This run uses the ASAP7 PDK with modified .lib files. The gates' delay, capacitance and power values were changed, so the results differ from those of the original ASAP7. The other PDK files (.lef, .gds, wire RC) are unchanged.

$ cat src/rtl/lsu_pkg.sv
// Shared encodings and decode helpers for the load/store master.
package lsu_pkg;

  localparam int NUM_LANES = 4;

  localparam logic [2:0] LB  = 3'b000;
  localparam logic [2:0] LH  = 3'b001;
  localparam logic [2:0] LW  = 3'b010;
  localparam logic [2:0] LBU = 3'b100;
  localparam logic [2:0] LHU = 3'b101;

  localparam logic [1:0] SB = 2'b00;
  localparam logic [1:0] SH = 2'b01;
  localparam logic [1:0] SW = 2'b10;

  typedef enum logic [1:0] {IDLE, BEAT0, BEAT1, RESP} state_t;

  // Access size in bytes (1/2/4) for the selected direction.
  function automatic logic [2:0] size(input logic we, input logic [2:0] lc, input logic [1:0] sc);
    logic [2:0] n;
    n = 3'd4;
    if (we) begin
      case (sc)
        SB:      n = 3'd1;
        SH:      n = 3'd2;
        default: n = 3'd4;
      endcase
    end else begin
      case (lc)
        LB, LBU: n = 3'd1;
        LH, LHU: n = 3'd2;
        default: n = 3'd4;
      endcase
    end
    return n;
  endfunction

  function automatic logic code_ok(input logic we, input logic [2:0] lc, input logic [1:0] sc);
    if (we) return sc != 2'b11;
    return lc inside {LB, LH, LW, LBU, LHU};
  endfunction

endpackage

$ cat src/rtl/lsu_align.sv
// Byte-lane logic: store mask/data placement and load merge/shift/extend.
module lsu_align
  import lsu_pkg::*;
(
  input  logic [2:0]  size,
  input  logic [1:0]  off,
  input  logic [31:0] wdata,
  input  logic        sext,
  input  logic [31:0] lo,
  input  logic [31:0] hi,
  output logic [7:0]  mask,
  output logic [63:0] sdata,
  output logic [31:0] ldata
);

  logic [3:0]  base;
  logic [63:0] v;

  always_comb begin
    base = 4'hF;
    if (size == 3'd1)      base = 4'h1;
    else if (size == 3'd2) base = 4'h3;
  end

  // Two-word window so a split access sees both halves as one little-endian value.
  assign mask  = {4'b0, base} << off;
  assign sdata = {32'b0, wdata} << {off, 3'b000};
  assign v     = {hi, lo} >> {off, 3'b000};

  always_comb begin
    ldata = v[31:0];
    if (size == 3'd1)      ldata = {{24{sext & v[7]}}, v[7:0]};
    else if (size == 3'd2) ldata = {{16{sext & v[15]}}, v[15:0]};
  end

endmodule

$ cat src/rtl/lsu_master.sv
// Data-memory initiator: one load/store at a time, split into up to two word beats.
module lsu_master
  import lsu_pkg::*;
#(
  parameter int ADDR_W = 32
) (
  input  logic              clk,
  input  logic              rst_n,
  input  logic              cpu_valid,
  output logic              cpu_ready,
  input  logic              cpu_we,
  input  logic [2:0]        load_code,
  input  logic [1:0]        store_code,
  input  logic [ADDR_W-1:0] cpu_addr,
  input  logic [31:0]       cpu_wdata,
  output logic              cpu_done,
  output logic [31:0]       cpu_rdata,
  output logic              mem_req,
  output logic              mem_we,
  output logic [ADDR_W-3:0] mem_addr,
  output logic [3:0]        mem_be,
  output logic [31:0]       mem_wdata,
  input  logic              mem_ready,
  input  logic [31:0]       mem_rdata
);

  state_t      state, nxt;
  logic        we_r, sext_r, split_r;
  logic [2:0]  size_r;
  logic [1:0]  off_r;
  logic [7:0]  mask_r;
  logic [63:0] sdata_r;
  logic [31:0] lo_r;

  logic [2:0]  cur_size;
  logic        cur_ok, cur_split, cur_sext;
  logic [2:0]  a_size;
  logic [1:0]  a_off;
  logic        a_sext;
  logic [31:0] a_lo, a_hi, a_ldata;
  logic [7:0]  a_mask;
  logic [63:0] a_sdata;

  assign cur_size  = size(cpu_we, load_code, store_code);
  assign cur_ok    = code_ok(cpu_we, load_code, store_code);
  assign cur_split = ({1'b0, cpu_addr[1:0]} + cur_size) > 3'd4;
  assign cur_sext  = (load_code == LB) || (load_code == LH);

  // In IDLE the lane logic decodes the incoming command; afterwards it merges load data.
  assign a_size = (state == IDLE) ? cur_size : size_r;
  assign a_off  = (state == IDLE) ? cpu_addr[1:0] : off_r;
  assign a_sext = sext_r;
  assign a_lo   = (state == BEAT0) ? mem_rdata : lo_r;
  assign a_hi   = (state == BEAT1) ? mem_rdata : 32'b0;

  lsu_align u_align (
    .size  (a_size),
    .off   (a_off),
    .wdata (cpu_wdata),
    .sext  (a_sext),
    .lo    (a_lo),
    .hi    (a_hi),
    .mask  (a_mask),
    .sdata (a_sdata),
    .ldata (a_ldata)
  );

  assign cpu_ready = (state == IDLE);
  assign cpu_done  = (state == RESP);

  always_comb begin
    nxt = state;
    case (state)
      IDLE:  if (cpu_valid) nxt = cur_ok ? BEAT0 : RESP;
      BEAT0: if (mem_ready) nxt = split_r ? BEAT1 : RESP;
      BEAT1: if (mem_ready) nxt = RESP;
      RESP:  nxt = IDLE;
      default: nxt = IDLE;
    endcase
  end

  always_ff @(posedge clk or negedge rst_n) begin
    if (!rst_n) begin
      state     <= IDLE;
      we_r      <= 1'b0;
      sext_r    <= 1'b0;
      split_r   <= 1'b0;
      size_r    <= 3'd0;
      off_r     <= 2'd0;
      mask_r    <= 8'd0;
      sdata_r   <= 64'd0;
      lo_r      <= 32'd0;
      cpu_rdata <= 32'd0;
      mem_req   <= 1'b0;
      mem_we    <= 1'b0;
      mem_addr  <= '0;
      mem_be    <= 4'd0;
      mem_wdata <= 32'd0;
    end else begin
      state <= nxt;
      case (state)
        IDLE: if (cpu_valid) begin
          we_r    <= cpu_we;
          sext_r  <= ~cpu_we & cur_sext;
          split_r <= cur_split;
          size_r  <= cur_size;
          off_r   <= cpu_addr[1:0];
          mask_r  <= a_mask;
          sdata_r <= a_sdata;
          if (cur_ok) begin
            mem_req   <= 1'b1;
            mem_we    <= cpu_we;
            mem_addr  <= cpu_addr[ADDR_W-1:2];
            mem_be    <= a_mask[3:0];
            mem_wdata <= a_sdata[31:0];
          end else if (!cpu_we) begin
            cpu_rdata <= 32'd0;
          end
        end
        BEAT0: if (mem_ready) begin
          lo_r <= mem_rdata;
          if (split_r) begin
            mem_addr  <= mem_addr + 1'b1;
            mem_be    <= mask_r[7:4];
            mem_wdata <= sdata_r[63:32];
          end else begin
            mem_req <= 1'b0;
            mem_we  <= 1'b0;
            if (!we_r) cpu_rdata <= a_ldata;
          end
        end
        BEAT1: if (mem_ready) begin
          mem_req <= 1'b0;
          mem_we  <= 1'b0;
          if (!we_r) cpu_rdata <= a_ldata;
        end
        default: ;
      endcase
    end
  end

endmodule

$ cat config.mk
export PLATFORM = asap7
export DESIGN_NAME = lsu_master
export DESIGN_NICKNAME = d
export VERILOG_FILES = /design/src/rtl/lsu_pkg.sv /design/src/rtl/lsu_align.sv /design/src/rtl/lsu_master.sv
export SDC_FILE = /design/constraint.sdc
export NUM_CORES = 1
export LEC_CHECK = 0
export ABC_AREA = 1
export BC_NLDM_LIB_FILES = /design/modified/asap7sc7p5t_AO_RVT_FF_nldm_211120.lib /design/modified/asap7sc7p5t_INVBUF_RVT_FF_nldm_220122.lib /design/modified/asap7sc7p5t_OA_RVT_FF_nldm_211120.lib /design/modified/asap7sc7p5t_SIMPLE_RVT_FF_nldm_211120.lib /design/modified/asap7sc7p5t_SEQ_RVT_FF_nldm_220123.lib
export BUFFER_PORTS_ARGS = -buffer_cell BUFx2_ASAP7_75t_R
export CAP_MARGIN = 20
export CORE_ASPECT_RATIO = 2
export CORE_MARGIN = 1.5
export CORE_UTILIZATION = 64
export CORNER = BC
export DETAILED_ROUTE_END_ITERATION = 8
export HOLD_SLACK_MARGIN = 8.0
export MAX_ROUTING_LAYER = M5
export PLACE_DENSITY = 0.89
export SLEW_MARGIN = 20
export SYNTH_ARGS = -nofsm -noshare
export SYNTH_HDL_FRONTEND = slang
export SYNTH_HIERARCHICAL = 1
export SYNTH_MINIMUM_KEEP_SIZE = 0
export SYNTH_SLANG_ARGS = --single-unit
$ cat constraint.sdc
# times in ps, capacitances in fF
create_clock -name clk -period 570 [get_ports clk]
set_clock_uncertainty 10 [all_clocks]
set_input_delay 114 -clock clk [delete_from_list [all_inputs] [get_ports clk]]
set_output_delay 114 -clock clk [all_outputs]
set_load 5 [all_outputs]
$ cat asap7_excerpts/config.mk
# Some lines of asap7/config.mk
# A value set with ?= is a default, which the design's own settings replace.
export DONT_USE_CELLS          = *x1p*_ASAP7* *xp*_ASAP7*
export DONT_USE_CELLS          += SDF* ICG*
export MIN_ROUTING_LAYER       ?= M2
export MIN_CLK_ROUTING_LAYER   ?= M4
export MAX_ROUTING_LAYER       ?= M7
$ cat asap7_excerpts/tech.lef
# Some lines of asap7/lef/asap7_tech_1x_201209.lef
LAYER M1
  TYPE ROUTING ;
  DIRECTION VERTICAL ;
  PITCH 0.036 ;
  WIDTH 0.018 ;
END M1
LAYER M2
  TYPE ROUTING ;
  DIRECTION HORIZONTAL ;
  WIDTH 0.018 ;
  PITCH 0.045 0.036 ;
END M2
LAYER M3
  TYPE ROUTING ;
  DIRECTION VERTICAL ;
  PITCH 0.036 ;
  WIDTH 0.018 ;
END M3
LAYER M4
  TYPE ROUTING ;
  DIRECTION HORIZONTAL ;
  PITCH 0.048 ;
  WIDTH 0.024 ;
END M4
LAYER M5
  TYPE ROUTING ;
  DIRECTION VERTICAL ;
  PITCH 0.048 ;
  WIDTH 0.024 ;
END M5
LAYER M6
  TYPE ROUTING ;
  DIRECTION HORIZONTAL ;
  PITCH 0.064 ;
  WIDTH 0.032 ;
END M6
LAYER M7
  TYPE ROUTING ;
  DIRECTION VERTICAL ;
  PITCH 0.064 ;
  WIDTH 0.032 ;
  TYPE ROUTING ;
  DIRECTION VERTICAL ;
END M7
# Some lines of asap7/lef/asap7sc7p5t_28_R_1x_220121a.lef
SITE asap7sc7p5t
  CLASS CORE ;
  SIZE 0.054 BY 0.270 ;
END asap7sc7p5t
$ cat asap7_excerpts/setRC.tcl
# Some lines of asap7/setRC.tcl
# kohm/um and fF/um, for estimates until the routed wires are extracted.
set_layer_rc -layer M2 -resistance 4.62311E-02 -capacitance 1.84542E-01
set_layer_rc -layer M3 -resistance 3.63251E-02 -capacitance 1.53955E-01
set_layer_rc -layer M4 -resistance 2.03083E-02 -capacitance 1.89434E-01
set_layer_rc -layer M5 -resistance 1.93005E-02 -capacitance 1.71593E-01
set_layer_rc -layer M6 -resistance 1.18619E-02 -capacitance 1.76146E-01
set_layer_rc -layer M7 -resistance 1.25311E-02 -capacitance 1.47030E-01
set_wire_rc -signal -resistance 3.23151E-02 -capacitance 1.73323E-01
set_wire_rc -clock -resistance 5.13971E-02 -capacitance 1.44549E-01
$ cat asap7_excerpts/modified/cells.lib
/* modified .lib: these are not the original PDK's values */
/* An excerpt, not the whole library; the values are the modified ones that the flow read. Cells:
   for some kinds of gate, the type with the most total area after synthesis of the first run. It
   also covers part of the worst setup path after synthesis of the first run. Some of that path's
   arcs have their delay table, with only the index points near the path's slews and loads. Where
   several tables fit an arc's edges, the slowest sets its delay; tables that set no delay on this
   path are left out. Further tables are examples, with their first few index points only. All files
   have the units and conditions of the first. Everything else is left out. */
/* /design/modified/asap7sc7p5t_AO_RVT_FF_nldm_211120.lib (modified) */
library (asap7sc7p5t_AO_RVT_FF_nldm_211120) {
  delay_model : table_lookup;
  capacitive_load_unit (1,ff);
  leakage_power_unit : "1pW";
  time_unit : "1ps";
  voltage_unit : "1V";
  nom_voltage : 0.77;
  lu_table_template (delay_template_7x7_x1) {
    variable_1 : input_net_transition;
    variable_2 : total_output_net_capacitance;
  }
  power_lut_template (power_template_7x7_x1) {
    variable_1 : input_transition_time;
    variable_2 : total_output_net_capacitance;
  }
  cell (AO21x1_ASAP7_75t_R) {
    area : 0.08748;
    leakage_power () {
      value : 90.2166;
    }
    pin (Y) {
      direction : output;
      function : "(A1 * A2) + (B)";
      internal_power () {
        related_pin : "B";
        when : "(!A1 * !A2)";
        rise_power (power_template_7x7_x1) {
          index_1 ("5, 10, 20");
          index_2 ("0.72, 1.44, 2.88");
          values ( \
            "0.100896, 0.105643, 0.109759", \
            "0.0960514, 0.0999572, 0.104218", \
            "0.0932148, 0.0967553, 0.101255" \
          );
        }
      }
    }
    pin (A1) {
      direction : input;
      capacitance : 0.483606;
      rise_capacitance : 0.483606;
      fall_capacitance : 0.477046;
    }
    pin (A2) {
      direction : input;
      capacitance : 0.494655;
      rise_capacitance : 0.494655;
      fall_capacitance : 0.494521;
    }
    pin (B) {
      direction : input;
      capacitance : 0.494881;
      rise_capacitance : 0.488918;
      fall_capacitance : 0.494881;
    }
  }
  cell (AOI21x1_ASAP7_75t_R) {
    area : 0.11664;
    pin (Y) {
      direction : output;
      function : "(!A1 * !B) + (!A2 * !B)";
      timing () {
        related_pin : "B";
        timing_sense : negative_unate;
        timing_type : combinational;
        when : "(A1 * !A2)";
        cell_rise (delay_template_7x7_x1) {
          index_1 ("20, 40");
          index_2 ("0.36, 0.72");
          values ( \
            "9.71222, 10.9865", \
            "12.4247, 14.0665" \
          );
        }
      }
    }
    pin (A1) {
      direction : input;
      capacitance : 0.967036;
      rise_capacitance : 0.954158;
      fall_capacitance : 0.967036;
    }
    pin (A2) {
      direction : input;
      capacitance : 0.850021;
      rise_capacitance : 0.849295;
      fall_capacitance : 0.850021;
    }
    pin (B) {
      direction : input;
      capacitance : 0.968464;
      rise_capacitance : 0.968464;
      fall_capacitance : 0.966521;
    }
  }
}
/* /design/modified/asap7sc7p5t_INVBUF_RVT_FF_nldm_220122.lib (modified) */
library (asap7sc7p5t_INVBUF_RVT_FF_nldm_211120) {
  lu_table_template (delay_template_7x7_x1) {
    variable_1 : input_net_transition;
    variable_2 : total_output_net_capacitance;
  }
  cell (BUFx2_ASAP7_75t_R) {
    area : 0.0729;
    leakage_power () {
      value : 108.723;
    }
    pin (Y) {
      direction : output;
      function : "A";
    }
    pin (A) {
      direction : input;
      capacitance : 0.525108;
      rise_capacitance : 0.525108;
      fall_capacitance : 0.524802;
    }
  }
  cell (BUFx3_ASAP7_75t_R) {
    area : 0.08748;
    pin (Y) {
      direction : output;
      function : "A";
      timing () {
        related_pin : "A";
        timing_sense : positive_unate;
        timing_type : combinational;
        cell_fall (delay_template_7x7_x1) {
          index_1 ("10, 20");
          index_2 ("5.76, 11.52");
          values ( \
            "16.1183, 20.3899", \
            "18.8644, 23.1475" \
          );
        }
      }
    }
    pin (A) {
      direction : input;
      capacitance : 0.631097;
      rise_capacitance : 0.630963;
      fall_capacitance : 0.631097;
    }
  }
  cell (INVx1_ASAP7_75t_R) {
    area : 0.04374;
    leakage_power () {
      value : 54.7952;
    }
    pin (Y) {
      direction : output;
      function : "!A";
      timing () {
        related_pin : "A";
        timing_sense : negative_unate;
        timing_type : combinational;
        cell_rise (delay_template_7x7_x1) {
          index_1 ("5, 10");
          index_2 ("0.72, 1.44, 2.88");
          values ( \
            "6.43508, 8.88193, 13.6732", \
            "8.26634, 10.9655, 15.7353" \
          );
        }
      }
    }
    pin (A) {
      direction : input;
      capacitance : 0.676879;
      rise_capacitance : 0.676841;
      fall_capacitance : 0.676879;
    }
  }
}
/* /design/modified/asap7sc7p5t_OA_RVT_FF_nldm_211120.lib (modified) */
library (asap7sc7p5t_OA_RVT_FF_nldm_211120) {
  lu_table_template (delay_template_7x7_x1) {
    variable_1 : input_net_transition;
    variable_2 : total_output_net_capacitance;
  }
  cell (OAI21x1_ASAP7_75t_R) {
    area : 0.11664;
    leakage_power () {
      value : 151.098;
    }
    pin (Y) {
      direction : output;
      function : "(!A1 * !A2) + (!B)";
      timing () {
        related_pin : "A1";
        timing_sense : negative_unate;
        timing_type : combinational;
        cell_rise (delay_template_7x7_x1) {
          index_1 ("5, 10, 20");
          index_2 ("0.72, 1.44");
          values ( \
            "9.53012, 11.925", \
            "11.4119, 13.7692", \
            "14.5524, 17.4681" \
          );
        }
      }
    }
    pin (A1) {
      direction : input;
      capacitance : 1.04094;
      rise_capacitance : 1.04094;
      fall_capacitance : 1.02893;
    }
    pin (A2) {
      direction : input;
      capacitance : 0.906293;
      rise_capacitance : 0.905192;
      fall_capacitance : 0.906293;
    }
    pin (B) {
      direction : input;
      capacitance : 1.15827;
      rise_capacitance : 1.15775;
      fall_capacitance : 1.15827;
    }
  }
}
/* /design/modified/asap7sc7p5t_SIMPLE_RVT_FF_nldm_211120.lib (modified) */
library (asap7sc7p5t_SIMPLE_RVT_FF_nldm_250407) {
  lu_table_template (delay_template_7x7) {
    variable_1 : input_net_transition;
    variable_2 : total_output_net_capacitance;
  }
  power_lut_template (power_template_7x7) {
    variable_1 : input_transition_time;
    variable_2 : total_output_net_capacitance;
  }
  cell (AND2x2_ASAP7_75t_R) {
    area : 0.08748;
    cell_leakage_power : 153.534;
    leakage_power () {
      value : 153.534;
    }
    pin (Y) {
      direction : output;
      function : "(A * B)";
    }
    pin (A) {
      direction : input;
      capacitance : 0.395869;
      rise_capacitance : 0.395869;
      fall_capacitance : 0.387965;
    }
    pin (B) {
      direction : input;
      capacitance : 0.403908;
      rise_capacitance : 0.403297;
      fall_capacitance : 0.403908;
    }
  }
  cell (AND3x1_ASAP7_75t_R) {
    area : 0.08748;
    pin (Y) {
      direction : output;
      function : "(A * B * C)";
      timing () {
        related_pin : "A";
        timing_sense : positive_unate;
        timing_type : combinational;
        cell_rise (delay_template_7x7) {
          index_1 ("5, 10, 20");
          index_2 ("0.72, 1.44, 2.88");
          values ( \
            "19.2413, 22.3685, 27.7084", \
            "20.7752, 23.885, 29.2166", \
            "23.8159, 26.942, 32.2904" \
          );
        }
      }
    }
    pin (A) {
      direction : input;
      capacitance : 0.457325;
      rise_capacitance : 0.456695;
      fall_capacitance : 0.457325;
    }
    pin (B) {
      direction : input;
      capacitance : 0.428713;
      rise_capacitance : 0.428713;
      fall_capacitance : 0.420893;
    }
    pin (C) {
      direction : input;
      capacitance : 0.451792;
      rise_capacitance : 0.451792;
      fall_capacitance : 0.443435;
    }
  }
  cell (NAND2x1_ASAP7_75t_R) {
    area : 0.08748;
    cell_leakage_power : 87.6274;
    leakage_power () {
      value : 87.6274;
    }
    pin (Y) {
      direction : output;
      function : "(!A) + (!B)";
      timing () {
        related_pin : "B";
        timing_sense : negative_unate;
        timing_type : combinational;
        cell_rise (delay_template_7x7) {
          index_1 ("10, 20, 40");
          index_2 ("1.44, 2.88");
          values ( \
            "14.4779, 20.2797", \
            "18.7464, 25.2066", \
            "24.8054, 33.2864" \
          );
        }
      }
    }
    pin (A) {
      direction : input;
      capacitance : 1.06819;
      rise_capacitance : 1.06819;
      fall_capacitance : 1.03486;
    }
    pin (B) {
      direction : input;
      capacitance : 1.06974;
      rise_capacitance : 1.06815;
      fall_capacitance : 1.06974;
    }
  }
  cell (NOR2x1_ASAP7_75t_R) {
    area : 0.08748;
    cell_leakage_power : 68.8093;
    leakage_power () {
      value : 68.8093;
    }
    pin (Y) {
      direction : output;
      function : "(!A * !B)";
      timing () {
        related_pin : "A";
        timing_sense : negative_unate;
        timing_type : combinational;
        cell_rise (delay_template_7x7) {
          index_1 ("5, 10, 20");
          index_2 ("0.72, 1.44");
          values ( \
            "8.58054, 10.9695", \
            "10.1218, 12.587", \
            "12.1074, 15.0466" \
          );
        }
      }
      internal_power () {
        related_pin : "B";
        rise_power (power_template_7x7) {
          index_1 ("5, 10");
          index_2 ("0.72, 1.44, 2.88");
          values ( \
            "0.582777, 0.596245, 0.607077", \
            "0.567803, 0.578972, 0.593691" \
          );
        }
      }
    }
    pin (A) {
      direction : input;
      capacitance : 0.871552;
      rise_capacitance : 0.8422;
      fall_capacitance : 0.871552;
    }
    pin (B) {
      direction : input;
      capacitance : 0.883352;
      rise_capacitance : 0.883352;
      fall_capacitance : 0.881784;
    }
  }
  cell (OR2x2_ASAP7_75t_R) {
    area : 0.08748;
    cell_leakage_power : 103.595;
    leakage_power () {
      value : 103.595;
    }
    pin (Y) {
      direction : output;
      function : "(A) + (B)";
    }
    pin (A) {
      direction : input;
      capacitance : 0.396142;
      rise_capacitance : 0.387443;
      fall_capacitance : 0.396142;
    }
    pin (B) {
      direction : input;
      capacitance : 0.394709;
      rise_capacitance : 0.394709;
      fall_capacitance : 0.394315;
    }
  }
  cell (OR3x1_ASAP7_75t_R) {
    area : 0.08748;
    pin (Y) {
      direction : output;
      function : "(A) + (B) + (C)";
      timing () {
        related_pin : "C";
        timing_sense : positive_unate;
        timing_type : combinational;
        cell_rise (delay_template_7x7) {
          index_1 ("10, 20");
          index_2 ("0.72, 1.44");
          values ( \
            "11.6666, 13.6476", \
            "13.8549, 15.8637" \
          );
        }
      }
    }
    pin (A) {
      direction : input;
      capacitance : 0.45105;
      rise_capacitance : 0.45105;
      fall_capacitance : 0.450202;
    }
    pin (B) {
      direction : input;
      capacitance : 0.423099;
      rise_capacitance : 0.415007;
      fall_capacitance : 0.423099;
    }
    pin (C) {
      direction : input;
      capacitance : 0.445925;
      rise_capacitance : 0.436882;
      fall_capacitance : 0.445925;
    }
  }
  cell (TIEHIx1_ASAP7_75t_R) {
    area : 0.04374;
    cell_leakage_power : 1.62591;
    leakage_power () {
      value : 1.62591;
    }
    pin (H) {
      direction : output;
      function : "1";
    }
  }
  cell (XOR2x2_ASAP7_75t_R) {
    area : 0.16038;
    cell_leakage_power : 296.514;
    leakage_power () {
      value : 296.514;
    }
    pin (Y) {
      direction : output;
      function : "(A * !B) + (!A * B)";
      timing () {
        related_pin : "A";
        timing_sense : non_unate;
        timing_type : combinational;
        cell_rise (delay_template_7x7) {
          index_1 ("5, 10, 20");
          index_2 ("1.44, 2.88, 5.76");
          values ( \
            "28.8692, 32.1002, 37.6002", \
            "30.703, 33.9391, 39.4381", \
            "33.8923, 37.1311, 42.6335" \
          );
        }
      }
    }
    pin (A) {
      direction : input;
      capacitance : 0.786703;
      rise_capacitance : 0.725788;
      fall_capacitance : 0.786703;
    }
    pin (B) {
      direction : input;
      capacitance : 0.854575;
      rise_capacitance : 0.854575;
      fall_capacitance : 0.849408;
    }
  }
}
/* /design/modified/asap7sc7p5t_SEQ_RVT_FF_nldm_220123.lib (modified) */
library (asap7sc7p5t_SEQ_RVT_FF_nldm_220123) {
  lu_table_template (delay_template_7x7) {
    variable_1 : input_net_transition;
    variable_2 : total_output_net_capacitance;
  }
  power_lut_template (passive_power_template_7x1) {
    variable_1 : input_transition_time;
  }
  cell (DFFASRHQNx1_ASAP7_75t_R) {
    area : 0.37908;
    leakage_power () {
      value : 217.365;
    }
    pin (QN) {
      direction : output;
      function : "IQN";
      timing () {
        related_pin : "CLK";
        timing_sense : non_unate;
        timing_type : rising_edge;
        cell_rise (delay_template_7x7) {
          index_1 ("5, 10");
          index_2 ("0.72, 1.44, 2.88");
          values ( \
            "38.7911, 42.4996, 48.6207", \
            "40.382, 44.1011, 50.2251" \
          );
        }
      }
    }
    pin (CLK) {
      direction : input;
      capacitance : 0.518247;
      rise_capacitance : 0.518247;
      fall_capacitance : 0.518047;
      internal_power () {
        when : "(!D * !RESETN * !SETN * !QN)";
        rise_power (passive_power_template_7x1) {
          index_1 ("5, 10, 20");
          values ( \
            "0.35457, 0.34944, 0.34447" \
          );
        }
      }
    }
    pin (D) {
      direction : input;
      capacitance : 0.642132;
      rise_capacitance : 0.642132;
      fall_capacitance : 0.639126;
    }
    pin (RESETN) {
      direction : input;
      capacitance : 0.826996;
      rise_capacitance : 0.826996;
      fall_capacitance : 0.824312;
    }
    pin (SETN) {
      direction : input;
      capacitance : 1.19939;
      rise_capacitance : 1.19697;
      fall_capacitance : 1.19939;
    }
    ff (IQN,IQNN) {
      clear : "!SETN";
      clocked_on : "CLK";
      next_state : "!D";
      preset : "!RESETN";
    }
  }
}
Results with the modified .lib:
### Word level (Yosys, flattened, before mapping)

Index checks and enable logic that the tools add are counted.
Widths: inputs -> output; s select.

| storage, ports and cells | value |
|---|---|
| bits in registers | 214 |
| output and inout bits | 102 |
| word-level logic and storage cells | 111 |

| operators by class | value |
|---|---|
| add/sub/neg operators | 2 |
| magnitude comparators | 1 |
| eq/ne operators | 19 |
| shift operators | 3 |
| multiplexer cells | 52 |
| bitwise logic cells | 4 |
| reductions and logical operators | 15 |

Operator list:

| kind | number |
|---|---|
| $mux 32 | 15 |
| $mux 30 | 4 |
| $pmux 32 s3 | 1 |
| $pmux 32 s2 | 1 |
| $shl 32x5->64 | 1 |
| $shr 64x5->32 | 1 |
| $pmux 30 s2 | 1 |
| $add 30x1->30 const B | 1 |
| $mux 4 | 6 |
| $ne 2x2->1 const B | 8 |
| $pmux 3 s2 | 2 |
| $mux 1 | 11 |
| $mux 2 | 5 |
| $pmux 2 s4 | 1 |
| $pmux 4 s2 | 1 |
| $shl 4x2->8 | 1 |
| $reduce_and 7->1 | 1 |
| $eq 3x1->1 const B | 2 |
| $eq 3x2->1 const B | 2 |
| $eq 3x3->1 const B | 2 |
| $mux 3 | 2 |
| $pmux 1 s3 | 2 |
| $reduce_and 6->1 | 1 |
| $reduce_and 5->1 | 1 |
| 16 further kinds | 23 |

### Logic depth before layout (Yosys ltp)

Gate-level depths: netlist of the first run.

| depth | value |
|---|---|
| depth after elaboration | 12 |
| mapped depth | 15 |

### Hierarchy

Netlist of the first run, hierarchy kept.

By module, submodules not included:

| module | times used | cells each | area each (um2) | seq. area each (um2) |
|---|---|---|---|---|
| lsu_master | 1 | 1,182 | 156.575 | 67.476 |
| lsu_align | 1 | 428 | 38.958 | 0.000 |

### Least setup slack after synthesis of the first run

Ideal clock, no wire load.

| path | value |
|---|---|
| path type | input to register |
| start point | input store_code[1] |
| end point | register cpu_rdata[22] |
| data arrival time | 310.5 ps |
| required time | 544.6 ps |
| setup slack | 234.0 ps |
| stages on the path | 15 |
| cell sequence | INVx1 AND3x1 AOI21x1 INVx1 AO21x1 INVx1 NAND2x1 AOI21x1 BUFx3 BUFx2 AOI21x1 OR3x1 AND2x2 AOI21x1 INVx2 |

| between the ends | value |
|---|---|
| word-level cells in the longest chain between the ends | 11 |

Ends and longest elaborated chain:

| what | RTL line | RTL |
|---|---|---|
| from (decl) | lsu_master.sv:13 | `input logic [1:0] store_code,` |
| $eq 2x1->1 / $logic_not 2->1 (equally long branches) | lsu_pkg.sv:23 | `case (sc)` |
| $pmux 3 s2 (*) | lsu_pkg.sv:23 |  |
| $mux 3 (*) | lsu_pkg.sv:22 | `if (we) begin` |
| $mux 3 (*) | lsu_master.sv:50 | `assign a_size = (state == IDLE) ? cur_size : size_r;` |
| net a_size[1] | lsu_master.sv:37 | `logic [2:0] a_size;` |
| $eq 3x2->1 | lsu_align.sv:33 | `else if (size == 3'd2) ldata = {{16{sext & v[15]}}, v[15:0]};` |
| $mux 32 | lsu_align.sv:33 |  |
| $mux 32 (*) | lsu_align.sv:32 | `if (size == 3'd1) ldata = {{24{sext & v[7]}}, v[7:0]};` |
| net a_ldata[22] | lsu_master.sv:40 | `logic [31:0] a_lo, a_hi, a_ldata;` |
| $mux 32 (*) | lsu_master.sv:129, lsu_master.sv:135 |  |
| $mux 32 | lsu_master.sv:122 | `if (split_r) begin` |
| $mux 32 | lsu_master.sv:120 | `BEAT0: if (mem_ready) begin` |
| $pmux 32 s3 (*) | lsu_master.sv:101 | `case (state)` |
| to (signal assigned) | lsu_master.sv:129 | `if (!we_r) cpu_rdata <= a_ldata;` |
| to (signal assigned) | lsu_master.sv:135 | `if (!we_r) cpu_rdata <= a_ldata;` |
| to (decl) | lsu_master.sv:17 | `output logic [31:0] cpu_rdata,` |

Mark *: on every way through the listed nets, which the timed path passes. The rest lies on a longest branch. The select of a mux whose other input is x is not followed.
A chain may end at the register's enable or synchronous reset.

### Final worst setup path of the first run

| path | value |
|---|---|
| start point | register state[0] |
| end point | register cpu_rdata[0] |

| between the ends | value |
|---|---|
| word-level cells in the longest chain between the ends | 9 |

Ends and longest elaborated chain:

| what | RTL line | RTL |
|---|---|---|
| from (decl) | lsu_master.sv:27 | `state_t state, nxt;` |
| from (signal assigned) | lsu_master.sv:100 | `state <= nxt;` |
| $eq 2x1->1, or another cell as far along | lsu_master.sv:53, lsu_master.sv:101 |  |
| $mux 32, or another cell as far along | lsu_master.sv:53 | `assign a_lo = (state == BEAT0) ? mem_rdata : lo_r;` |
| $shr 64x5->32 | lsu_align.sv:28 | `assign v = {hi, lo} >> {off, 3'b000};` |
| $mux 32 | lsu_align.sv:33 |  |
| $mux 32 | lsu_align.sv:32 |  |
| $mux 32 | lsu_master.sv:129, lsu_master.sv:135 |  |
| $mux 32 | lsu_master.sv:122 |  |
| $mux 32 | lsu_master.sv:120 |  |
| $pmux 32 s3 | lsu_master.sv:101 |  |

Parallel ways exist; a longest one is shown, timed or not. The select of a mux whose other input is x is not followed.

### Use of the excerpt's cells after synthesis of the first run

Instances and area:

| cell | number | area (um2) |
|---|---|---|
| DFFASRHQNx1 | 178 | 67.476 |
| NOR2x1 | 286 | 25.019 |
| AO21x1 | 205 | 17.933 |
| OAI21x1 | 111 | 12.947 |
| AOI21x1 | 99 | 11.547 |
| NAND2x1 | 110 | 9.623 |
| AND2x2 | 89 | 7.786 |
| INVx1 | 164 | 7.173 |
| BUFx2 | 86 | 6.269 |
| AND3x1 | 63 | 5.511 |
| OR2x2 | 32 | 2.799 |
| OR3x1 | 18 | 1.575 |
| BUFx3 | 15 | 1.312 |
| XOR2x2 | 1 | 0.160 |
| TIEHIx1 | 1 | 0.044 |
| other types (21) | 152 | 18.356 |
| total | 1,610 | 195.532 |

### Slew, load and delay along the worst setup path after synthesis of the first run

Ideal clock, no wire load.

| launch | value |
|---|---|
| path type | input to register |
| input arrival | 114.0 ps |

Arcs:

| cell | arc | edge in and out | input transition (ps) | fanout | output load (fF) | cell delay (ps) |
|---|---|---|---|---|---|---|
| INVx1 | A -> Y | fall -> rise | 0.0 | 1 | 0.46 | 3.8 |
| AND3x1 | A -> Y | rise -> rise | 4.3 | 1 | 0.97 | 20.1 |
| AOI21x1 | B -> Y | rise -> fall | 12.6 | 1 | 0.68 | 6.5 |
| INVx1 | A -> Y | fall -> rise | 9.4 | 4 | 2.43 | 14.0 |
| AO21x1 | A1 -> Y | rise -> rise | 20.9 | 3 | 2.17 | 18.4 |
| INVx1 | A -> Y | rise -> fall | 15.8 | 2 | 1.52 | 11.8 |
| NAND2x1 | B -> Y | fall -> rise | 14.3 | 2 | 1.73 | 17.5 |
| AOI21x1 | A2 -> Y | rise -> fall | 24.3 | 1 | 0.63 | 8.0 |
| BUFx3 | A -> Y | fall -> fall | 11.3 | 10 | 9.05 | 18.9 |
| BUFx2 | A -> Y | fall -> fall | 16.1 | 10 | 9.62 | 24.5 |
| AOI21x1 | B -> Y | fall -> rise | 23.7 | 1 | 0.44 | 10.5 |
| OR3x1 | C -> Y | rise -> rise | 12.1 | 1 | 0.40 | 11.3 |
| AND2x2 | B -> Y | rise -> rise | 5.0 | 1 | 0.95 | 16.4 |
| AOI21x1 | A1 -> Y | rise -> fall | 8.6 | 1 | 1.31 | 8.2 |
| INVx2 | A -> Y | fall -> rise | 11.1 | 1 | 0.64 | 6.5 |

| end of the path | value |
|---|---|
| data arrival time | 310.5 ps |
| required time | 544.6 ps |
| setup slack | 234.0 ps |

Results with the modified .lib:
==> reports/results.txt, run 1 <==
WL/cell -> 2.19 microns
pin count of the biggest net entering global routing -> 113
R2R depth -> 12
Die ar. -> 424 sq um
CP max FO -> 110
residual DRC count -> 0
Via density -> 6.83
Syn Area/Cell -> 0.122 sq um
1st-iter DRT viols -> 488
vias in the first global route -> 13700
ant diodes -> 0
synth warn -> 33
total core area -> 299 sq um
final RePlAce weighted congestion -> 0.670
GRT Total Usage -> 17.2%
Num CTS Buffers -> 17
Rel. slew slack -> 40.4%
r2r startpoint -> state[0]
Crit Path Class -> reg -> reg
worst endpoint data arrival time -> 453 ps
PnR worst setup slack -> 145 ps
ANT nets after route -> 0
reg2reg setup slack -> 145 ps
Setup TNS Final -> 0 ps
Crit path required time -> 599 ps
synth-to-layout area growth -> 14.5%
status -> complete, no violations
Max-Cap Viols -> 0
CTS root buffer -> BUFx8
Die Y -> 27.7 microns
Post-Layout Cell Count -> 2109
CTS hold repair buffers -> 0
clock insertion delay at the later pin of the skew report -> 56 ps
Starting Density -> 65.1%
hold endpoint -> mem_addr[3]
final worst path period need -> 425 ps
fraction of layout cells with a size suffix above 1 -> 24.7%
worst hold start -> mem_addr[3]
DR pass1 iterations -> 4
H-Tree Depth -> 4
grt total ovfl -> 0
crit path launch type -> flip-flop
measured slew at the worst slew-check pin -> 191 ps
Syn Inst Count -> 1602
nets -> 2022
number of input and output port buffers inserted -> 207
Crit. End Element -> flip-flop
Rows -> 90
Placed Cells -> 2076
CTS tree -> built
CTS sink cnt -> 178
Final Total Pwr -> 3.89 mW
post-cts sizing count -> 0
dpl hpwl -> 3.59 mm
Leakage -> 148 nW
Cell Area, Synth -> 195 sq um
Hold Violations, Final -> 0
unrepaired setup endpoints after global routing -> false
Ports -> 208
WHS Path Cells -> 1
drt total wl -> 4.62 mm
highest-count cells in the layout ignoring fill and taps -> 286 x NOR2x1, 206 x BUFx2, 203 x AO21x1, 178 x DFFASRHQNx1, 178 x TIEHIx1
CTS max path bufs -> 2
PwrDens -> 17400 nW/um^2
Die W -> 15.3 microns
via count -> 14400
Max Fclk -> 2.35 GHz
# setup viols final -> 0
Pins Over Slew Limit -> 0
postcts setup bufs -> 0
reg2reg end -> cpu_rdata[0]
period utilisation layout -> 74.5%
commonest non-fill, non-tap cell in the layout -> NOR2x1
worst IR drop on VDD -> 0.00689 V
first-pass GRT wire length -> 7.07 mm
Hold Crit Class -> reg -> reg
clock slew at reported path FFs -> 10 ps
Place WS -> 144 ps
layer usage:
metal  wire (microns)  share of wire (%)  up-vias  track usage (%)
M1                  -                  -     5538                -
M2               1300                 28     7758             24.0
M3               2550                 55      943             30.2
M4                440                9.5      170             3.43
M5                319                6.9        0             6.12
M6                  0                  0        0                -
M7                  0                  0        -                -
metrics by stage:
stage                     hold WS (ps)  cell area (sq um)  util (%)
after floorplan                   31.9                203         -
after global placement            33.5                215      71.9
after detailed placement          33.8                215      72.0
after CTS                         34.1                223      74.5
after global routing              35.6                223      74.6
final                             34.3                223      74.6
final cells by class:
| type | count | area (sq um) |
|---|---|---|
| tie cells | 187 | 8.18 |
| clock inverters | 13 | 1.85 |
| flip-flops and latches | 178 | 67.5 |
| inverters | 200 | 9.39 |
| clock buffers | 19 | 5.54 |
| repair buffers | 224 | 17.2 |
| well taps | 180 | 5.25 |
| multi-input cells | 1108 | 108 |
| fillers | 1540 | 76.1 |
power by group:
group | internal, mW | switching, mW
Clock | 0.290 | 0.215
Combinational | 0.942 | 1.48
Sequential | 0.778 | 0.186
flip-flops by register name (all words and copies together) (netlist names), 3 cells and up:
| register | flops |
|---|---|
| lo_r | 32 |
| mem_be | 4 |
| sdata_r | 32 |
| mem_addr | 30 |
| size_r | 3 |
| cpu_rdata | 32 |
| mem_wdata | 32 |
| mask_r | 4 |
worst max-delay path by stage:
| stage | from | end |
|---|---|---|
| after floorplan | store_code[1] | cpu_rdata[22] |
| after global placement | state[0] | cpu_rdata[0] |
| after detailed placement | state[0] | cpu_rdata[0] |
| after CTS | state[0] | cpu_rdata[0] |
| after global routing | state[0] | cpu_rdata[31] |
| final | state[0] | cpu_rdata[0] |
critical path, cell delays in order (launching register included):
cell	delay, ps
DFFASRHQNx1	40
BUFx3	25
INVx1	25
NAND2x2	24
BUFx6f	34
NAND2x2	66
AOI21x1	29
INVx2	11
AND2x4	40
BUFx6f	42
NOR2x1	17
AOI21x1	8
INVx1	9
Power figures use the tool's default switching activity.
==> run 2: changes to the inputs <==
--- a/config.mk
+++ b/config.mk
@@ -5,18 +5,18 @@
 export SDC_FILE = /design/constraint.sdc
 export NUM_CORES = 1
 export LEC_CHECK = 0
-export ABC_AREA = 1
+export ABC_AREA = 0
 export BC_NLDM_LIB_FILES = /design/modified/asap7sc7p5t_AO_RVT_FF_nldm_211120.lib /design/modified/asap7sc7p5t_INVBUF_RVT_FF_nldm_220122.lib /design/modified/asap7sc7p5t_OA_RVT_FF_nldm_211120.lib /design/modified/asap7sc7p5t_SIMPLE_RVT_FF_nldm_211120.lib /design/modified/asap7sc7p5t_SEQ_RVT_FF_nldm_220123.lib
 export BUFFER_PORTS_ARGS = -buffer_cell BUFx2_ASAP7_75t_R
 export CAP_MARGIN = 20
 export CORE_ASPECT_RATIO = 2
 export CORE_MARGIN = 1.5
-export CORE_UTILIZATION = 64
+export CORE_UTILIZATION = 59
 export CORNER = BC
 export DETAILED_ROUTE_END_ITERATION = 8
 export HOLD_SLACK_MARGIN = 8.0
 export MAX_ROUTING_LAYER = M5
-export PLACE_DENSITY = 0.89
+export PLACE_DENSITY = 0.83
 export SLEW_MARGIN = 20
 export SYNTH_ARGS = -nofsm -noshare
 export SYNTH_HDL_FRONTEND = slang
==> constraint.sdc (replaced) <==
# times in ps, capacitances in fF
create_clock -name clk -period 420 [get_ports clk]
set_clock_uncertainty 10 [all_clocks]
set_input_delay 84 -clock clk [delete_from_list [all_inputs] [get_ports clk]]
set_output_delay 84 -clock clk [all_outputs]
set_load 5 [all_outputs]
Results with the modified .lib:
==> run 2 against run 1 <==
Combinational power grew 21%. Power grew 27%. Design area shrank 9.1%. Critical endpoint is now cpu_rdata[28]. Highest routed layer unchanged. Die area shrank 2.4%. Sequential share of layout area grew 3.0 points. Non-clock buffer count grew 5. Global-route usage shrank 1.3 points. Final cell count shrank 12%. Synthesized area shrank 10%. Sequential power grew 39%. Core utilization shrank 5.1 points. Flip-flop and latch count is the same.
==> reports/results.txt, run 2 <==
Via density -> 7.28 (+6.5%)
drt total wl -> 4.20 mm (-9.1%)
crit path launch type -> flip-flop
CP startpoint -> state[0]
Leakage -> 131 nW (-12%)
Die Y -> 27.3 microns (-1.3%)
Die W -> 15.2 microns (-1.1%)
Syn Inst Count -> 1359 (-15%)
clock slew at reported path FFs -> 13 ps (+3 ps)
Crit. End Element -> flip-flop
highest-count cells in the layout ignoring fill and taps -> 220 x AO21x1, 206 x BUFx2, 178 x DFFASRHQNx1, 178 x TIEHIx1, 135 x INVx1
vias in the first global route -> 12600 (-7.8%)
crit path max-delay cell type -> AOI211x1
final RePlAce weighted congestion -> 0.657 (-1.8%)
CTS max path bufs -> 2 (unchanged)
first-pass GRT wire length -> 6.46 mm (-8.7%)
design area -> 203 sq um (-9.1%)
CTS tree -> built
Max-Cap Viols -> 0 (unchanged)
number of input and output port buffers inserted -> 207 (unchanged)
Rel. slew slack -> 54.4% (+14 points)
measured slew at the worst slew-check pin -> 146 ps (-44.6 ps)
commonest non-fill, non-tap cell in the layout -> AO21x1
CTS hold repair buffers -> 0 (unchanged)
Pins Over Slew Limit -> 0 (unchanged)
H-Tree Depth -> 4 (unchanged)
Final Util -> 69.4% (-5.1 points)
Max Fclk -> 2.52 GHz (+6.9%)
fraction of layout cells with a size suffix above 1 -> 28.9% (+4.2 points)
gr busiest metal -> M3
ant diodes -> 0 (unchanged)
status -> complete, no violations
R2R depth -> 11 (-1)
residual DRC count -> 0 (unchanged)
worst IR drop on VDD -> 0.00782 V (+14%)
crit path capture -> cpu_rdata[28]
final worst path period need -> 397 ps (-27.4 ps)
Setup TNS Final -> 0 ps (unchanged)
dpl hpwl -> 3.26 mm (-9.3%)
Cell Area, Synth -> 175 sq um (-10%)
Crit Path Class -> reg -> reg
Crit path required time -> 456 ps (-143 ps)
Num CTS Buffers -> 17 (unchanged)
worst endpoint data arrival time -> 433 ps (-20 ps)
CTS sink cnt -> 178 (unchanged)
reg2reg end -> cpu_rdata[28]
via count -> 13500 (-6.1%)
Syn Area/Cell -> 0.128 sq um (+5.6%)
WL/cell -> 2.26 microns (+3.1%)
Hold Violations, Final -> 0 (unchanged)
1st-iter DRT viols -> 281 (-42%)
M4 usage -> 3.30% (-0.13 points)
synth warn -> 33 (unchanged)
DR pass1 iterations -> 4 (unchanged)
Die ar. -> 414 sq um (-2.4%)
pin count of the biggest net entering global routing -> 74 (-35%)
nets -> 1774 (-12%)
CTS root buffer -> BUFx8
# setup viols final -> 0 (unchanged)
period utilisation layout -> 94.6% (+20 points)
grt total ovfl -> 0 (unchanged)
total core area -> 292 sq um (-2.4%)
ANT nets after route -> 0 (unchanged)
Starting Density -> 59.8% (-5.3 points)
unrepaired setup endpoints after global routing -> false
post-cts sizing count -> 0 (unchanged)
PwrDens -> 24400 nW/um^2 (+40%)
reg2reg setup slack -> 23 ps (-123 ps)
postcts setup bufs -> 0 (unchanged)
r2r startpoint -> state[0]
Hold Crit Class -> in -> async
GRT Total Usage -> 15.9% (-1.3 points)
Rows -> 89 (-1.1%)
slowest stage delay, CP -> 68 ps (+2 ps)
CP max FO -> 61 (-45%)
Placed Instance Area -> 196 sq um (-9.1%)
synth-to-layout area growth -> 16.1%
Ports -> 208 (unchanged)
clock insertion delay at the later pin of the skew report -> 54 ps (-2 ps)
M2 usage -> 23.2% (-0.80 points)
M3 Use GR -> 28.1% (-2.1 points)
crit-path cells -> NAND2x2 > INVx6 > NOR2x1 > AO21x2 > BUFx3 > AND2x4 > AOI21x1 > AOI211x1 > OR3x2 > AND4x1 > AO21x1
run 2: how the worst min path moves through the flow:
| stage | start | endpoint | slack, ps |
|---|---|---|---|
| floorplan | mem_be[0] | mem_be[0] | 28 |
| global placement | mem_wdata[8] | mem_wdata[8] | 29 |
| detailed placement | mem_wdata[9] | mem_wdata[9] | 30 |
| CTS | rst_n | a_sext | 29 |
| global route | rst_n | a_sext | 25 |
| finish | rst_n | a_sext | 25 |
run 2: final cells by class:
class | count | area (sq um)
clock buffers | 17 | 5.31
clock inverters | 15 | 1.55
fillers | 1603 | 89.2
inverters | 139 | 6.20
multi-input cells | 916 | 91.4
flip-flops and latches | 178 | 67.5
well taps | 178 | 5.19
tie cells | 187 | 8.18
repair buffers | 229 | 17.5
run 2: metal layers:
layer,vias to the layer above,routed length [microns]
M1,5089,-
M2,7386,1290
M3,918,2300
M4,133,392
M5,0,207
M6,0,0
M7,-,0
run 2: worst max-delay path: cells and delay by family, from the launching register on:
kind                   cells  cell delay, ps
AO/OA/AOI/OAI              4             121
AND/OR/NAND/NOR            5             135
buffers and inverters      2              55
flip-flops                 1              56
run 2: per-stage QoR:
stage | power (mW) | cells | hold WS (ps) | setup WS (ps)
3_3_place_gp | 4.21 | 1827 | 29.4 | 40.1
5_1_grt | 5.11 | 1859 | 25.0 | 10.6
3_5_place_dp | 4.25 | 1827 | 29.6 | 36.5
6_report | 4.94 | 1859 | 25.3 | 22.7
2_1_floorplan | 3.86 | 1544 | 28.1 | 75.6
4_1_cts | 4.93 | 1859 | 29.5 | 29.1
run 2: where the power goes:
group | total, mW | switching, mW | internal, mW
logic | 2.93 | 1.67 | 1.25
clock network | 0.675 | 0.294 | 0.382
registers | 1.34 | 0.228 | 1.11
total | 4.94 | 2.20 | 2.74
==> run 3: changes to the inputs <==
--- a/config.mk
+++ b/config.mk
@@ -11,12 +11,12 @@
 export CAP_MARGIN = 20
 export CORE_ASPECT_RATIO = 2
 export CORE_MARGIN = 1.5
-export CORE_UTILIZATION = 59
+export CORE_UTILIZATION = 63
 export CORNER = BC
 export DETAILED_ROUTE_END_ITERATION = 8
 export HOLD_SLACK_MARGIN = 8.0
 export MAX_ROUTING_LAYER = M5
-export PLACE_DENSITY = 0.83
+export PLACE_DENSITY = 0.88
 export SLEW_MARGIN = 20
 export SYNTH_ARGS = -nofsm -noshare
 export SYNTH_HDL_FRONTEND = slang
==> constraint.sdc (replaced) <==
# times in ps, capacitances in fF
create_clock -name clk -period 470 [get_ports clk]
set_clock_uncertainty 10 [all_clocks]
set_input_delay 94 -clock clk [delete_from_list [all_inputs] [get_ports clk]]
set_output_delay 94 -clock clk [all_outputs]
set_load 5 [all_outputs]
Results with the modified .lib:
==> run 3 against run 2 <==
Die area shrank 5.4%. Critical path depth is the same. Register-to-register slack better by 40 ps. Sequential share of layout area about the same. Combinational power shrank 11%. Power decreased by 11%. Sequential power decreased by 11%. Hold slack gained 4.0 ps. Critical path type unchanged. Critical endpoint is now cpu_rdata[29].
==> reports/results.txt, run 3 (synthesis results as in run 2) <==
CP max FO -> 35 (-43%)
Reg power frac -> 27.0% (about the same)
Via density -> 7.31 (+0.52%)
postcts setup bufs -> 0 (unchanged)
measured slew at the worst slew-check pin -> 163 ps (+17.1 ps)
WL/cell -> 2.27 microns (+0.61%)
CTS tree -> built
Worst path top cell family by delay -> simple AND/OR/NAND/NOR gates
Crit path required time -> 505 ps (+49 ps)
PwrDens -> 21700 nW/um^2 (-11%)
Hold Crit Class -> in -> async
NetSw -> 1.95 mW (-11%)
CP bufs+invs -> 2 (unchanged)
Die ar. -> 392 sq um (-5.4%)
Layout fillers -> 1440 (-10%)
crit path max-delay cell type -> AOI211x1
Int Power -> 2.46 mW (-10%)
unrepaired setup endpoints after global routing -> false
first-pass GRT wire length -> 6.36 mm (-1.5%)
area occupied by multi-input gates -> 91.4 sq um (unchanged)
storage element area -> 67.5 sq um (unchanged)
final worst path period need -> 407 ps (+9.84 ps)
Num CTS Buffers -> 17 (unchanged)
Pins Over Slew Limit -> 0 (unchanged)
total core area -> 272 sq um (-6.8%)
Rows -> 86 (-3.4%)
Setup TNS Final -> 0 ps (unchanged)
Ports -> 208 (unchanged)
CTS hold repair buffers -> 0 (unchanged)
Starting Density -> 64.2% (+4.4 points)
residual DRC count -> 0 (unchanged)
CTS root buffer -> BUFx8
highest-count cells in the layout ignoring fill and taps -> 220 x AO21x1, 206 x BUFx2, 178 x DFFASRHQNx1, 178 x TIEHIx1, 135 x INVx1
worst IR drop on VDD -> 0.00639 V (-18%)
pin count of the biggest net entering global routing -> 89 (+20%)
1st-iter DRT viols -> 358 (+27%)
# setup viols final -> 0 (unchanged)
number of input and output port buffers inserted -> 207 (unchanged)
ANT nets after route -> 0 (unchanged)
CP most frequent cell -> AO21x1
CTS max path bufs -> 2 (unchanged)
clock share of power -> 13.6% (about the same)
GRT Total Usage -> 16.7% (+0.82 points)
crit path launch type -> flip-flop
final RePlAce weighted congestion -> 0.637 (-3.1%)
Max-Cap Viols -> 0 (unchanged)
Crit Path Class -> reg -> reg
post-cts sizing count -> 0 (unchanged)
commonest non-fill, non-tap cell in the layout -> AO21x1
Die W -> 14.8 microns (-2.6%)
Leakage -> 131 nW (about the same)
Hold Violations, Final -> 0 (unchanged)
Max Fclk -> 2.46 GHz (-2.4%)
slowest stage delay, CP -> 68 ps (about the same)
period utilisation layout -> 86.6% (-8.0 points)
via count -> 13600 (+0.20%)
Die Y -> 26.5 microns (-2.9%)
fraction of layout cells with a size suffix above 1 -> 28.9% (unchanged)
drt total wl -> 4.21 mm (+0.29%)
Crit. End Element -> flip-flop
vias in the first global route -> 12400 (-2.0%)
H-Tree Depth -> 4 (unchanged)
ant diodes -> 0 (unchanged)
clock slew at reported path FFs -> 10 ps (-3 ps)
dpl hpwl -> 3.26 mm (+0.24%)
DR pass1 iterations -> 5 (+1)
synth-to-layout area growth -> 16.3%
status -> complete, no violations
crit-path cells -> BUFx3 > INVx2 > AND2x2 > NOR2x1 > AO21x1 > AND2x4 > AOI21x1 > AOI211x1 > OR3x2 > AND4x1 > AO21x1
WHS -> 29.3 ps (+4.04 ps)
clock insertion delay at the later pin of the skew report -> 54 ps (about the same)
CTS sink cnt -> 178 (unchanged)
design area -> 203 sq um (+0.13%)
grt total ovfl -> 0 (unchanged)
switching share of power -> 44.3% (-0.16 points)
Rel. slew slack -> 49.0% (-5.3 points)
nets -> 1774 (unchanged)
Placed Instance Area -> 196 sq um (about the same)
worst endpoint data arrival time -> 442 ps (+9 ps)
logic gate share of total power -> 59.4% (about the same)
## run 3: changes by cell type in the layout (fill, tap and decap cells not counted), moves of 2 or more
| cell | delta |
|---|---|
| CKINVDCx5p33 | +2 |
| BUFx3 | +2 |
| INVx5 | -3 |
| INVx3 | +3 |
| BUFx6f | -3 |
| INVx4 | -4 |
## run 3: per-stage QoR
stage               setup slack (ps)  cells  total power [mW]  utilization (%)
finish                          62.8   1853              4.41             74.6
global route                    52.5   1853              4.55             74.6
CTS                             70.4   1853              4.39             74.6
detailed placement              77.2   1821              3.79             72.0
global placement                84.9   1820              3.75             71.8
floorplan                        126   1544              3.45                -
## run 3: worst paths after layout
kind	cells after the start	startpoint	end	slack, ps
setup / recovery	11	state[0]	cpu_rdata[29]	63
hold / removal	1	rst_n	lo_r[26]	29
setup reg to reg	11	state[0]	cpu_rdata[29]	63
hold reg to reg	1	mem_wdata[27]	mem_wdata[27]	29
max in group asynchronous	3	rst_n	cpu_rdata[13]	307
min in group clk	1	mem_wdata[27]	mem_wdata[27]	29
## run 3: worst register-to-register path, stage delays in order (launching register included)
cell and delay [ps]:
DFFASRHQNx1 51, BUFx3 28, INVx2 32, AND2x2 59, NOR2x1 25, AO21x1 21
AND2x4 18, AOI21x1 13, AOI211x1 68, OR3x2 46, AND4x1 14, AO21x1 15
## run 3: per-layer routing
layer / part of all wire (%) / wire length, microns / GRT usage (%)
M2: 29 / 1230 / 24.1
M3: 54 / 2280 / 28.7
M4: 10 / 425 / 3.66
M5: 6.5 / 274 / 5.78
M6: 0 / 0 / -
M7: 0 / 0 / -
## run 3: area by class of cell
type	count	area share, %
repair buffers	229	8.65
clock inverters	15	0.948
inverters	139	3.05
clock buffers	17	2.61
tie cells	187	4.03
flip-flops and latches	178	33.2
well taps	172	2.47
multi-input cells	916	45.0
## run 3: power groups by stage
stage / Sequential [mW] / Combinational, mW / Clock, mW
2_1_floorplan: 1.17 / 2.28 / 0
3_3_place_gp: 1.19 / 2.56 / 0
3_5_place_dp: 1.20 / 2.59 / 0
4_1_cts: 1.19 / 2.60 / 0.602
5_1_grt: 1.21 / 2.73 / 0.622
6_report: 1.19 / 2.62 / 0.600
